**src/rtl/cam_pkg.sv**
```systemverilog
`default_nettype none
// ============================================================================
// Module      : cam_pkg
// Description : Shared types and default sizes for the CAM controller,
//               decoder and array.
// Revision    : 1.0 - initial release
// ============================================================================
package cam_pkg;

    localparam int CAM_WIDTH      = 32;
    localparam int CAM_ADDR_WIDTH = 5;

    typedef enum logic [1:0] {
        OP_READ   = 2'b00,
        OP_WRITE  = 2'b01,
        OP_SEARCH = 2'b10,
        OP_NOP    = 2'b11
    } cam_op_e;

    typedef enum logic [1:0] {
        ST_IDLE    = 2'b00,
        ST_ISSUE   = 2'b01,
        ST_CAPTURE = 2'b10,
        ST_RESP    = 2'b11
    } cam_state_e;

endpackage
`default_nettype wire

```
**src/rtl/cam_priority_enc.sv**
```systemverilog
`default_nettype none
// ============================================================================
// Module      : cam_priority_enc
// Description : Combinational priority encoder for CAM match lines. Bit 0
//               has the highest priority. Optional multi-hit flag is built
//               when CAM_CTRL_MULTIHIT_EN is defined.
// Revision    : 1.0 - initial release
// ============================================================================
module cam_priority_enc #(
    parameter int DEPTH      = 32,
    parameter int ADDR_WIDTH = 5
) (
    input  logic [DEPTH-1:0]      i_match,
`ifdef CAM_CTRL_MULTIHIT_EN
    output logic                  o_multi_hit,
`endif
    output logic                  o_hit,
    output logic [ADDR_WIDTH-1:0] o_index
);

    // Scan upward so the first set bit found is the lowest index
    always_comb begin
        o_hit   = 1'b0;
        o_index = '0;
`ifdef CAM_CTRL_MULTIHIT_EN
        o_multi_hit = 1'b0;
`endif
        for (int i = 0; i < DEPTH; i++) begin
            if (i_match[i]) begin
`ifdef CAM_CTRL_MULTIHIT_EN
                if (o_hit) begin
                    o_multi_hit = 1'b1;
                end
`endif
                if (!o_hit) begin
                    o_index = ADDR_WIDTH'(i);
                end
                o_hit = 1'b1;
            end
        end
    end

endmodule
`default_nettype wire

```
**src/rtl/cam_ctrl.sv**
```systemverilog
`default_nettype none
// ============================================================================
// Module      : cam_ctrl
// Description : CAM command sequencer. Accepts READ/WRITE/SEARCH/NOP
//               requests, pulses the decoder enable for one cycle, captures
//               array data / match lines and returns one response per request.
//               Optional rsp_multi_hit_o output under CAM_CTRL_MULTIHIT_EN.
// Revision    : 1.0 - initial release
// ============================================================================
module cam_ctrl
    import cam_pkg::*;
#(
    parameter int WIDTH      = CAM_WIDTH,
    parameter int ADDR_WIDTH = CAM_ADDR_WIDTH,
    parameter int DEPTH      = 1 << ADDR_WIDTH
) (
    input  logic                  clk_i,
    input  logic                  reset_i,
    input  logic                  req_valid_i,
    output logic                  req_ready_o,
    input  logic [1:0]            req_op_i,
    input  logic [ADDR_WIDTH-1:0] req_index_i,
    input  logic [WIDTH-1:0]      req_data_i,
    output logic                  read_enable_o,
    output logic [ADDR_WIDTH-1:0] read_index_o,
    output logic                  write_enable_o,
    output logic [ADDR_WIDTH-1:0] write_index_o,
    output logic                  search_enable_o,
    output logic [WIDTH-1:0]      data_o,
    input  logic [WIDTH-1:0]      read_data_i,
    input  logic [DEPTH-1:0]      match_i,
    output logic                  rsp_valid_o,
    input  logic                  rsp_ready_i,
`ifdef CAM_CTRL_MULTIHIT_EN
    output logic                  rsp_multi_hit_o,
`endif
    output logic                  rsp_hit_o,
    output logic [ADDR_WIDTH-1:0] rsp_index_o,
    output logic [WIDTH-1:0]      rsp_data_o
);

    cam_state_e            r_state;
    cam_op_e               r_op;
    logic [ADDR_WIDTH-1:0] r_index;
    logic [WIDTH-1:0]      r_data;
    logic                  r_rsp_hit;
    logic [ADDR_WIDTH-1:0] r_rsp_index;
    logic [WIDTH-1:0]      r_rsp_data;

    logic                  w_hit;
    logic [ADDR_WIDTH-1:0] w_index;
    logic                  w_issue;

`ifdef CAM_CTRL_MULTIHIT_EN
    logic                  w_multi_hit;
    logic                  r_rsp_multi_hit;
`endif

    cam_priority_enc #(
        .DEPTH      (DEPTH),
        .ADDR_WIDTH (ADDR_WIDTH)
    ) u_prio (
        .i_match     (match_i),
`ifdef CAM_CTRL_MULTIHIT_EN
        .o_multi_hit (w_multi_hit),
`endif
        .o_hit       (w_hit),
        .o_index     (w_index)
    );

    // Sequencer FSM: latch request, issue one enable, capture, hold response
    always_ff @(posedge clk_i) begin
        if (reset_i) begin
            r_state     <= ST_IDLE;
            r_op        <= OP_NOP;
            r_index     <= '0;
            r_data      <= '0;
            r_rsp_hit   <= 1'b0;
            r_rsp_index <= '0;
            r_rsp_data  <= '0;
`ifdef CAM_CTRL_MULTIHIT_EN
            r_rsp_multi_hit <= 1'b0;
`endif
        end else begin
            case (r_state)
                ST_IDLE: begin
                    if (req_valid_i) begin
                        r_op    <= cam_op_e'(req_op_i);
                        r_index <= req_index_i;
                        r_data  <= req_data_i;
                        r_state <= ST_ISSUE;
                    end
                end
                ST_ISSUE: begin
                    r_state <= ST_CAPTURE;
                end
                ST_CAPTURE: begin
                    r_rsp_data <= r_data;
                    case (r_op)
                        OP_READ: begin
                            r_rsp_hit   <= 1'b1;
                            r_rsp_index <= r_index;
                            r_rsp_data  <= read_data_i;
                        end
                        OP_WRITE: begin
                            r_rsp_hit   <= 1'b1;
                            r_rsp_index <= r_index;
                        end
                        OP_SEARCH: begin
                            r_rsp_hit   <= w_hit;
                            r_rsp_index <= w_index;
                        end
                        default: begin
                            r_rsp_hit   <= 1'b0;
                            r_rsp_index <= '0;
                        end
                    endcase
`ifdef CAM_CTRL_MULTIHIT_EN
                    r_rsp_multi_hit <= (r_op == OP_SEARCH) && w_multi_hit;
`endif
                    r_state <= ST_RESP;
                end
                default: begin
                    if (rsp_ready_i) begin
                        r_state <= ST_IDLE;
                    end
                end
            endcase
        end
    end

    // Enables are a pure decode of ISSUE and the latched op; NOP decodes to none
    always_comb begin
        w_issue         = (r_state == ST_ISSUE);
        read_enable_o   = w_issue && (r_op == OP_READ);
        write_enable_o  = w_issue && (r_op == OP_WRITE);
        search_enable_o = w_issue && (r_op == OP_SEARCH);
    end

    assign read_index_o  = r_index;
    assign write_index_o = r_index;
    assign data_o        = r_data;
    assign req_ready_o   = (r_state == ST_IDLE);
    assign rsp_valid_o   = (r_state == ST_RESP);
    assign rsp_hit_o     = r_rsp_hit;
    assign rsp_index_o   = r_rsp_index;
    assign rsp_data_o    = r_rsp_data;
`ifdef CAM_CTRL_MULTIHIT_EN
    assign rsp_multi_hit_o = r_rsp_multi_hit;
`endif

endmodule
`default_nettype wire

```
**config.mk**
```make
export PLATFORM = ihp-sg13g2
export DESIGN_NAME = cam_ctrl
export DESIGN_NICKNAME = d
export VERILOG_FILES = /design/src/rtl/cam_pkg.sv /design/src/rtl/cam_priority_enc.sv /design/src/rtl/cam_ctrl.sv
export SDC_FILE = /design/constraint.sdc
export NUM_CORES = 1
export LEC_CHECK = 0
export ABC_AREA = 1
export BUFFER_PORTS_ARGS = -buffer_cell sg13g2_buf_2
export CAP_MARGIN = 20
export CORE_ASPECT_RATIO = 1.5
export CORE_UTILIZATION = 49
export CTS_CLUSTER_DIAMETER = 100
export DETAILED_ROUTE_END_ITERATION = 12
export PLACE_DENSITY = 0.93
export SETUP_SLACK_MARGIN = 0.4
export SLEW_MARGIN = 10
export SYNTH_ARGS = -nofsm -noshare
export SYNTH_HDL_FRONTEND = slang
export SYNTH_SLANG_ARGS = --single-unit
```
**constraint.sdc**
```tcl
create_clock -name clk_i -period 1.3 [get_ports clk_i]
set_clock_uncertainty 0.2 [all_clocks]
set_input_delay 0 -clock clk_i [delete_from_list [all_inputs] [get_ports clk_i]]
set_output_delay 0 -clock clk_i [all_outputs]
set_load 0.1 [all_outputs]
```
==> results.md, run 1 <==
- Die H: about 190 microns
- Inserted Clock Buffers: 17
- Top-area cell type share of the netlist area: 0.5232
- Area contributors post-synth: dfrbpq_1, a21oi_1, o21ai_1, nand2_1, inv_1
- H-tree depth: 4
- # rows: 39
- Io pins: ~190
- Outcome: aborted with a tool error
- Worst EP kind: register input
- Post-Synthesis Cell Area: 0.007397 sq mm
- Last step reached: 5_1_grt
- Unique masters post-synth: 22
- Sequential share of the synthesized area: 0.5232
- Largest net degree at the start of global routing: 17
- Grt repair worst endpoint: r_state[0]$_SDFFE_PP0P_/D
- Seq cells post-synth: 79
- Number of input and output port buffers inserted: around 190
- Post-DP HPWL: 16520 microns
- First Error: [ERROR DPL-0038] Utilization greater than 100%, impossible to legalize
- Initial Utilization: 0.5026
- Die X: 135.3 microns
- Cells after DPL: 800
- Syn_area_per_cell: 14.39 sq um
- Clock tree buffer depth: 2
- Area leader, netlist: dfrbpq_1
- Post-Synthesis Cells: approximately 510
- GPL Wtd Cong: 0.5321
- Synth warn: 1
- Clock sink count: 79
- Root Driver: buf_8
==> cell usage after synthesis, drive strengths merged <==
master and instances:
o21ai 83, buf 36, nor2 28, dfrbpq 79, a21oi 120, nand3 6, nand4 1, nor2b 2
nand2 71, inv 73, nor3 4, tiehi 1, nand2b 9, a21o 1
==> logic make-up after synthesis <==
logic type	after synthesis	share of synthesized area
compound gates	204	0.2521
buf+inv	109	0.09345
flops	79	0.5232
other cells	1	0.0009811
simple gates	121	0.1302
==> metrics by stage <==
stage                     hold WS (ps)  instance area [sq um]  setup slack (ps)  utilization  setup TNS [ps]
after CTS                       -348.4                  13940             140.9       0.9470               0
after detailed placement        -33.20                  10240            -5.480       0.6954          -5.480
after floorplan                 -147.3                   8696             273.8            -               0
after global placement          -39.93                  10240             91.40       0.6954               0
==> repair_timing <==
item,CTS
gates resized for setup,200
endpoints found under the setup margin,161
setup buffers,38
pin swaps,27
hold buffers,75
hold endpoints to repair,79
==> run 2, diff against run 1 <==
--- a/config.mk
+++ b/config.mk
@@ -8,12 +8,9 @@
 export ABC_AREA = 1
 export BUFFER_PORTS_ARGS = -buffer_cell sg13g2_buf_2
 export CAP_MARGIN = 20
-export CORE_ASPECT_RATIO = 1.5
-export CORE_UTILIZATION = 49
-export CTS_CLUSTER_DIAMETER = 100
+export CORE_UTILIZATION = 40
 export DETAILED_ROUTE_END_ITERATION = 12
-export PLACE_DENSITY = 0.93
-export SETUP_SLACK_MARGIN = 0.4
+export PLACE_DENSITY_LB_ADDON = 0.15
 export SLEW_MARGIN = 10
 export SYNTH_ARGS = -nofsm -noshare
 export SYNTH_HDL_FRONTEND = slang
==> run 2 against run 1 <==
Effect of this change:
- the flow now finishes, with violations (negative hold slack, max-fanout violations)
- area after synthesis stayed put
- synthesized cell count stayed put
==> results.md, run 2 <==
- Initial DRC Count: 255
- Ant diodes: 0
- Critical Path Most Common Cell: buf_1
- Hold path start: match_i[20]
- Largest net degree at the start of global routing: 17
- Die X: 171.0 microns (+26%)
- Initial Utilization: 0.4131 (-0.08952)
- Unique masters post-synth: 22 (unchanged)
- Area taken by multi-input logic gates: a little under 0.003 sq mm
- Area leader, netlist: dfrbpq_1
- Hold crit path type: input pin to flip-flop
- Global route overflow: 0
- Leak: 431.1 nW
- Synthesis-to-finish area growth: 72.41%
- Area contributors post-synth: dfrbpq_1, a21oi_1, o21ai_1, nand2_1, inv_1
- Inserted Clock Buffers: 17 (unchanged)
- Final WS setup: 50.93 ps
- Residual DRC: 0
- Fin. max-slew vios: 0
- Post-placement cell area: 0.01001 sq mm (-2.2%)
- Most frequent cell after synthesis: a21oi_1
- Top-area cell type share of the netlist area: 0.5232 (unchanged)
- Die H: 171.0 microns (-7.8%)
- Clock tree buffer depth: 2 (unchanged)
- Aggregate global-route resource usage: 0.1035
- CP max stage cell: dlygate4sd3_1
- Crit Path Category: input pin to flip-flop
- Number of input and output port buffers inserted: 191 (unchanged)
- Critical Path RT: around 1300 ps
- CP cell instances: dlygate4sd3_1 -> buf_2 -> nor2_2 -> nand2_2 -> buf_1 -> buf_1 -> buf_1 -> buf_1 -> buf_1 -> o21ai_1 -> o21ai_1 -> o21ai_1 -> a21oi_1
- Worst vdd ir: 16930 uV
- Layout cell share with drive strength beyond 1: 0.2782
- Failing checks: negative hold slack, max-fanout violations
- Seq cells post-synth: 79 (unchanged)
- # rows: 35 (-10%)
- CTS tree: done
- Worst Path Max Fanout: 2
- Max Cap Viol: 0
- Antenna Nets Post-Route: 0
- Setup Viol. Count Final: 0
- Pins over their fanout limit: 1
- Core Area: 0.01791 sq mm
- Post-Synthesis Cells: 514 (unchanged)
- Post-Synthesis Cell Area: 0.007397 sq mm (unchanged)
- Pwr per Cell Area: 553.1 mW/mm^2
- Via-to-Cell Ratio: 5.033
- Slew headroom: 0.9086
- CP delay by family, top: buffers and inverters
- DIE AREA: 0.02924 sq mm
- Post-DP HPWL: 15470 microns (-6.3%)
- Layout Nets: 1075
- Synth warn: 1 (unchanged)
- Top cells by count, synth: a21oi_1, o21ai_1, dfrbpq_1, inv_1, nand2_1
- Register area: 0.003870 sq mm
- Pre-antenna DRT Iters: 4
- Syn_area_per_cell: 14.39 sq um (unchanged)
- Most common flop cell mapped by yosys: dfrbpq_1
- First-pass GRT wire length: approximately 34000 microns
- Minimum clock period: around 1200 ps
- Fmax: 800.6 MHz
- Vias in the first global route: 5113
- Worst-Skew Late Latency: 330 ps
- Initial antenna violation count: 0
- Fill cell count: between 800 and 900
- Slew @ Worst Pin: between 200 and 250 ps
- Crit share post-route: 0.9608
- Clock transition at path regs: ~30 ps
- Avg WL per Cell: between 20 and 25 microns
- # Taps: 0
- Startpoint Class: input pin
- Vias: approximately 4900
- Worst Path Buf+Inv: 7
- Sequential share of the synthesized area: 0.5232 (unchanged)
- Commonest non-fill, non-tap cells in the layout: buf_2, dlygate4sd3_1, a21oi_1, o21ai_1
- Setup WS pre-CTS: 37.95 ps (+43.43 ps)
- Crit path largest cell delay: about 360 ps
- Layout Utilization: 0.7122
- WL final: 22500 microns
- Clock sink count: 79 (unchanged)
- Crit path DAT: roughly 1300 ps
- GPL Wtd Cong: 0.5417 (+1.8%)
- Final hold vios: 3
- Overall power: roughly 7 mW
- Io pins: 192 (unchanged)
- Crit. End Element: flip-flop
- Outcome: finished, violations left
- WHS: -30.12 ps
- Worst Setup SP: match_i[6]
- H-tree depth: 4 (unchanged)
- Origin of the critical flop-to-flop path: r_state[0]$_SDFFE_PP0P_
- Root Driver: buf_4
- Fin area: approximately 0.013 sq mm
- Leading cell type in the layout, fill and taps excluded: buf_2
[run 2: cell counts after synthesis]
Identical to the previous run, type by type.
[run 2: worst reg2reg max path, stage by stage, from the launching register on]
cell and delay [ps]:
dfrbpq_1 200, buf_2 100, nand2_2 80, buf_1 80, a21oi_1 70, dlygate4sd3_1 370
[run 2: cell families after synthesis]
family	after synthesis	share of synthesized area
AOI/OAI and AO/OA	204	0.2521
buffers and inverters	109	0.09345
DFF	79	0.5232
other	1	0.0009811
and+or+nand+nor	121	0.1302
[run 2: final timing paths]
check	to	slack, ps	cells after the start
max	rsp_index_o[2]$_SDFFE_PP0P_	50	13
min	rsp_index_o[2]$_SDFFE_PP0P_	-30	6
max reg2reg	r_state[1]$_SDFFE_PP0P_	100	5
min reg2reg	rsp_data_o[14]$_SDFFE_PP0P_	130	2
[run 2: layer usage]
layer | track usage | wire length, microns | vias up
Metal4 | 0.0007786 | 728 | 0
Metal1 | - | - | 2567
Metal5 | 0 | 0 | -
Metal2 | 0.2761 | 12610 | 2174
Metal3 | 0.1506 | 9162 | 126
[run 2: power breakdown]
group | switching, mW | internal (mW)
Sequential | 0.104 | 3.56
Clock | 0.642 | 0.929
Combinational | 1.23 | 0.591
[run 2: layout make-up]
class                   instances  area share
inverters                      73     0.03429
tie cells                      79     0.04496
clock inverters                 1   0.0004268
multi-input cells             325      0.2263
flip-flops and latches         79      0.3035
clock buffers                  17     0.03073
repair buffers                393      0.3598
[run 2: repair_timing]
item | 4_1_cts | 5_1_grt
gates resized for setup | 6 | 24
hold buffers | 132 | 4
endpoints found under the setup margin | 3 | 42
setup buffers | 1 | 18
endpoints found under the hold margin | 79 | 6
pin swaps | 0 | 16
[run 2: stage by stage]
step / cells / TNS (ps)
after floorplan: 592 / 0
after global placement: 801 / 0
after detailed placement: 802 / 0
after CTS: 953 / -48.04
after global routing: 967 / -53.70
final: 967 / 0
Power figures use the tool's default switching activity.
==> run 3, diff against run 2 <==
--- a/config.mk
+++ b/config.mk
@@ -10,7 +10,7 @@
 export CAP_MARGIN = 20
 export CORE_UTILIZATION = 40
 export DETAILED_ROUTE_END_ITERATION = 12
-export PLACE_DENSITY_LB_ADDON = 0.15
+export PLACE_DENSITY_LB_ADDON = 0.25
 export SLEW_MARGIN = 10
 export SYNTH_ARGS = -nofsm -noshare
 export SYNTH_HDL_FRONTEND = slang
==> run 3 against run 2 <==
Effect of this change:
- the flow still finishes with violations (negative hold slack, max-fanout violations)
- total power shrank 0.78%
- critical path depth shrank 4
- via count grew 1.3%
- combinational power is essentially flat
- first-iteration DRC count grew 22%
- register-to-register slack lost 20 ps
- die area is the same
- fmax shrank 0.86%
- sequential power is essentially flat
- critical path type unchanged
- largest power group unchanged
==> results.md, run 3 (synthesized netlist as in run 2, its figures left out) <==
- Ant diodes: 0 (unchanged)
- Final hold vios: 2 (-1)
- Layout cell share with drive strength beyond 1: 0.2822 (+0.004061)
- # rows: 35 (unchanged)
- Commonest non-fill, non-tap cells in the layout: buf_2, dlygate4sd3_1, a21oi_1, o21ai_1, tiehi
- GPL Wtd Cong: 0.5512 (+1.8%)
- Die X: 171.0 microns (unchanged)
- Io pins: 192 (unchanged)
- Worst vdd ir: 14380 uV (-15%)
- Crit path DAT: 1260 ps (about the same)
- Vias: 4930 (+1.3%)
- Reg2Reg Setup Slack: 80 ps (-20 ps)
- R2r endpoint: data_o[17]$_SDFFE_PP0P_
- Fin area: 0.01248 sq mm (-2.1%)
- Pwr per Cell Area: 560.8 mW/mm^2 (+1.4%)
- Initial Utilization: 0.4131 (unchanged)
- H-tree depth: 4 (unchanged)
- Minimum clock period: 1260 ps (+10.85 ps)
- WHS: -15.25 ps (+14.86 ps)
- Slew headroom: 0.9091 (about the same)
- Hold path start: match_i[15]
- Fin. max-slew vios: 0 (unchanged)
- Inserted Clock Buffers: 17 (unchanged)
- Initial DRC Count: 311 (+22%)
- Layout Nets: 1054 (-2.0%)
- Worst min-delay path endpoint: rsp_index_o[4]$_SDFFE_PP0P_
- Avg WL per Cell: 24.13 microns (+3.7%)
- Crit. End Element: flip-flop
- Root Driver: buf_4
- # Taps: 0 (unchanged)
- Pre-antenna DRT Iters: 4 (unchanged)
- CTS tree: done
- Crit Path Category: input pin to flip-flop
- Post-DP HPWL: 16290 microns (+5.2%)
- First-pass GRT wire length: 34760 microns (+1.5%)
- Origin of the critical flop-to-flop path: r_state[0]$_SDFFE_PP0P_
- Leak: 452.4 nW (+4.9%)
- Max Cap Viol: 0 (unchanged)
- Aggregate global-route resource usage: 0.1058 (+0.002326)
- Number of input and output port buffers inserted: 191 (unchanged)
- FF-to-FF path depth: 6 (+1)
- Die H: 171.0 microns (unchanged)
- Outcome: finished, violations left
- Startpoint Class: input pin
- Failing checks: negative hold slack, max-fanout violations
- Setup Viol. Count Final: 0 (unchanged)
- Via-to-Cell Ratio: 5.211 (+3.5%)
- Hold crit path type: input pin to flip-flop
- Clock sink count: 79 (unchanged)
- Worst Path Max Fanout: 3 (+1)
- WL final: 22830 microns (+1.5%)
- Largest net degree at the start of global routing: 17 (unchanged)
- Fmax: 793.7 MHz (-0.86%)
- Antenna Nets Post-Route: 0 (unchanged)
- Critical Path RT: 1300 ps (about the same)
- Worst-Skew Late Latency: 330 ps (about the same)
- Core Area: 0.01791 sq mm (unchanged)
- DIE AREA: 0.02924 sq mm (unchanged)
- Hold Crit Depth: 9 (+3)
- Fill cell count: 821 (-3.4%)
- Pins over their fanout limit: 1 (unchanged)
- Clock transition at path regs: 30 ps (about the same)
- Initial antenna violation count: 0 (unchanged)
- Clock tree buffer depth: 2 (unchanged)
- Synthesis-to-finish area growth: 68.73%
- Vias in the first global route: 5011 (-2.0%)
- Leading cell type in the layout, fill and taps excluded: buf_2
- Crit share post-route: 0.9692 (+0.008350)
- Slew @ Worst Pin: 228.0 ps (-1.194 ps)
- Post-placement cell area: 0.009954 sq mm (-0.53%)
- Global route overflow: 0 (unchanged)
- Residual DRC: 0 (unchanged)
## run 3: routing by layer
layer | global-route usage | wire, microns
Metal2 | 0.2789 | 12290
Metal3 | 0.1537 | 9455
Metal4 | 0.004516 | 1082
Metal5 | 0 | 4
## run 3: how the worst max path moves through the flow
| stage | startpoint | end | slack [ps] | depth (start not counted) |
|---|---|---|---|---|
| after floorplan | r_state[1]$_SDFFE_PP0P_ | rsp_index_o[0]$_SDFFE_PP0P_ | 140 | 6 |
| after global placement | r_state[1]$_SDFFE_PP0P_ | rsp_data_o[7]$_SDFFE_PP0P_ | 80 | 6 |
| after detailed placement | r_state[1]$_SDFFE_PP0P_ | rsp_index_o[0]$_SDFFE_PP0P_ | -20 | 6 |
| after CTS | r_op[0]$_SDFFE_PP1P_ | read_enable_o | 20 | 5 |
| after global routing | match_i[12] | rsp_index_o[0]$_SDFFE_PP0P_ | -10 | 13 |
| final | match_i[7] | rsp_index_o[3]$_SDFFE_PP0P_ | 40 | 9 |
## run 3: final cells by class
type,count,area (sq um),share of cell area
Tie cell,79,573.4,0.04594
Sequential cell,79,3874,0.3104
Multi-Input combinational cell,325,2890,0.2316
Clock inverter,1,5.443,0.0004361
Timing Repair Buffer,372,4306,0.3450
Inverter,73,440.9,0.03532
Clock buffer,17,391.9,0.03140
## run 3: worst max-delay path, stage by stage
cell and delay, ps:
dlygate4sd3_1 360, buf_2 80, nor2_2 60, nand2_2 70
nor2_2 90, buf_1 90, dlygate4sd3_1 360, nand3_1 80
a21oi_1 70
## run 3: power breakdown
| group | switching (mW) | internal (mW) | total, mW |
|---|---|---|---|
| clock | 0.610 | 0.928 | 1.54 |
| sequential | 0.111 | 3.56 | 3.67 |
| combinational | 1.23 | 0.560 | 1.79 |
## run 3: repair_timing
item	4_1_cts	5_1_grt
hold endpoints to repair	79	5
hold buffers	118	5
setup buffers	2	7
endpoints found under the setup margin	7	50
pin swaps	1	16
gates resized for setup	8	35
## run 3: per-stage QoR
stage	setup WS [ps]	setup TNS, ps	std cells	power, mW	utilization
4_1_cts	15.23	0	942	6.981	0.6878
2_1_floorplan	136.5	0	592	4.764	-
6_report	40.08	0	946	6.999	0.6970
5_1_grt	-14.28	-23.34	946	7.235	0.6970
3_5_place_dp	-21.33	-26.48	804	5.219	0.5558
3_3_place_gp	75.63	0	804	5.194	0.5558
==> run 4, diff against run 3 <==
==> constraint.sdc (replaced) <==
create_clock -name clk_i -period 1.3 [get_ports clk_i]
set_clock_uncertainty 0.2 [all_clocks]
set_input_delay 0.26 -clock clk_i [delete_from_list [all_inputs] [get_ports clk_i]]
set_output_delay 0.26 -clock clk_i [all_outputs]
set_load 0.1 [all_outputs]
==> run 4 against run 3 <==
Effect of this change:
- cell area down 2.1%
- via count down 1.7%
- the run ends with max-fanout violations, negative setup slack unresolved
- non-clock buffer count unchanged
- fmax down 9.7%
- register-to-register slack worse by 30 ps
- critical path depth down 5
- cell count unchanged
- clock power about the same
- worst setup slack worse by 130 ps
- sequential share of layout area up 0.68 points
- largest power group unchanged
- sequential cell count unchanged
==> results.md, run 4 (synthesized netlist as in run 2, its figures left out) <==
- Outcome: finished, violations left
- Failing checks: max-fanout violations, negative setup slack
- Inserted Clock Buffers: 17 (unchanged)
- Slew headroom: 0.9078 (-0.001292)
- # rows: 35 (unchanged)
- Leading cell type in the layout, fill and taps excluded: buf_2
- Vias in the first global route: 4869 (-2.8%)
- # Taps: 0 (unchanged)
- Worst-Skew Late Latency: 330 ps (about the same)
- Slew @ Worst Pin: 231.2 ps (+3.241 ps)
- Clock sink count: 79 (unchanged)
- Worst vdd ir: 5885 uV (-59%)
- Worst Setup SP: r_state[1]$_SDFFE_PP0P_
- Antenna Nets Post-Route: 0 (unchanged)
- CTS tree: done
- GPL Wtd Cong: 0.5736 (+4.1%)
- Avg WL per Cell: 23.14 microns (-4.1%)
- Pins over their fanout limit: 1 (unchanged)
- First-pass GRT wire length: 33520 microns (-3.6%)
- Number of input and output port buffers inserted: 191 (unchanged)
- Startpoint Class: flip-flop
- Crit Path Category: flip-flop to primary output
- Via-to-Cell Ratio: 5.123 (-1.7%)
- Initial antenna violation count: 0 (unchanged)
- Pre-antenna DRT Iters: 4 (unchanged)
- FF-to-FF path depth: 7 (+1)
- Metal2 Usage GRT: 0.2750 (-0.003893)
- Clock transition at path regs: 30 ps (about the same)
- CP cell instances: inv_4 -> nand2_2 -> nor3_2 -> buf_8
- Minimum clock period: 1395 ps (+134.9 ps)
- Overall power: 7.002 mW (about the same)
- Ant diodes: 0 (unchanged)
- Worst Path Max Fanout: 4 (+1)
- CP max stage cell: dfrbpq_2
- DIE AREA: 0.02924 sq mm (unchanged)
- Crit path DAT: 930 ps (-330 ps)
- Setup Viol. Count Final: 5 (+5)
- Root Driver: buf_4
- Commonest non-fill, non-tap cells in the layout: buf_2, a21oi_1, o21ai_1, tiehi, buf_1
- Critical Path RT: 840 ps (-460 ps)
- Busiest layer in global routing: Metal2
- Fin Setup TNS: -318.5 ps (-318.5 ps)
- RSZ-0062 raised after global routing: yes
- Synthesis-to-finish area growth: 65.27%
- Layout Utilization: 0.6827 (-0.01428)
- Die H: 171.0 microns (unchanged)
- Initial DRC Count: 393 (+26%)
- Layout Nets: 1054 (unchanged)
- Cells after DPL: 843 (+4.9%)
- Final hold vios: 0 (-2)
- Vias: 4846 (-1.7%)
- Layout cell share with drive strength beyond 1: 0.2875 (+0.005285)
- Max Cap Viol: 0 (unchanged)
- Largest net degree at the start of global routing: 17 (unchanged)
- Residual DRC: 0 (unchanged)
- Core Area: 0.01791 sq mm (unchanged)
- Hold crit path type: input pin to flip-flop
- R2r endpoint: data_o[18]$_SDFFE_PP0P_
- Origin of the critical flop-to-flop path: r_state[0]$_SDFFE_PP0P_
- Crit share post-route: 1.073 (+0.1038)
- Crit. End Element: primary output
- Clock tree buffer depth: 2 (unchanged)
- Global route overflow: 0 (unchanged)
- Reg2Reg Setup Slack: 50 ps (-30 ps)
- Die X: 171.0 microns (unchanged)
- Io pins: 192 (unchanged)
- H-tree depth: 4 (unchanged)
- Fin. max-slew vios: 0 (unchanged)
- CP endpoint: write_enable_o
- Metal4 Use GR: 0.0001557 (-0.004360)
- Pwr per Cell Area: 572.8 mW/mm^2 (+2.1%)
- Final WS setup: -94.80 ps (-134.9 ps)
- Post-DP HPWL: 15980 microns (-1.9%)
- Non-filler cells, final: 946 (unchanged)
- WL final: 21890 microns (-4.1%)
- Fmax: 716.9 MHz (-9.7%)
- Leak: 458.7 nW (+1.4%)
- Aggregate global-route resource usage: 0.1016 (-0.004208)
- Initial Utilization: 0.4131 (unchanged)
- Metal3 usage: 0.1453 (-0.008459)
- Crit path largest cell delay: 190 ps (-170 ps)
[run 4: changes by cell type in the layout (fill, tap and decap cells not counted), moves of 3 or more]
cell           delta
buf_1            +37
nand2_2           -3
buf_4            +12
buf_8             +4
nand2_1           +3
buf_2             -8
dlygate4sd3_1    -45
[run 4: per-stage QoR]
| step | instance area (sq um) | worst slack (ps) | hold slack (ps) |
|---|---|---|---|
| 6_report | 12230 | -94.80 | 91.55 |
| 5_1_grt | 12230 | -162.8 | 99.88 |
| 2_1_floorplan | 7989 | -63.13 | 112.7 |
| 3_3_place_gp | 10290 | -78.38 | 115.8 |
| 3_5_place_dp | 10290 | -134.3 | 122.1 |
| 4_1_cts | 12030 | -120.6 | 82.28 |
[run 4: worst min-delay path by stage]
stage | from | endpoint | cells past startpoint
global route | match_i[1] | rsp_index_o[1]$_SDFFE_PP0P_ | 7
detailed placement | rsp_data_o[10]$_SDFFE_PP0P_ | rsp_data_o[10]$_SDFFE_PP0P_ | 2
CTS | match_i[1] | rsp_index_o[1]$_SDFFE_PP0P_ | 7
floorplan | reset_i | r_state[0]$_SDFFE_PP0P_ | 1
global placement | rsp_data_o[7]$_SDFFE_PP0P_ | rsp_data_o[7]$_SDFFE_PP0P_ | 2
finish | match_i[1] | rsp_index_o[1]$_SDFFE_PP0P_ | 7
[run 4: critical path: cells and delay by family, from the launching register on]
kind | cells | cell delay, ps
buffers and inverters | 2 | 170
flip-flops | 1 | 190
AND/OR/NAND/NOR | 2 | 240
[run 4: final cells by class]
class                      count  area, sq um
fill                         868         5683
timing repair buffer         372         4066
sequential                    79         3877
multi-input combinational    325         2872
tie                           79        573.4
inverter                      73        439.1
clock buffer                  17        391.9
clock inverter                 1        5.443
[run 4: what timing repair did]
| action | 4_1_cts | 5_1_grt |
|---|---|---|
| endpoints found under the hold margin | 73 | 0 |
| endpoints found under the setup margin | 5 | 65 |
| hold buffers | 75 | 0 |
| cloned | 0 | 0 |
| pin swaps | 3 | 3 |
| setup buffers | 7 | 3 |
| gates resized for setup | 15 | 40 |
[run 4: power by group]
| part | internal (mW) | switching, mW | total (mW) |
|---|---|---|---|
| clock | 0.929 | 0.625 | 1.55 |
| combinational | 0.552 | 1.23 | 1.78 |
| sequential | 3.56 | 0.105 | 3.67 |
[run 4: layer usage]
metal | vias up | share of wire | wire (microns)
Metal5 | - | 0.00032 | 7
Metal4 | 2 | 0.018 | 394
Metal3 | 105 | 0.41 | 8890
Metal2 | 2211 | 0.58 | 12600
Metal1 | 2528 | - | -
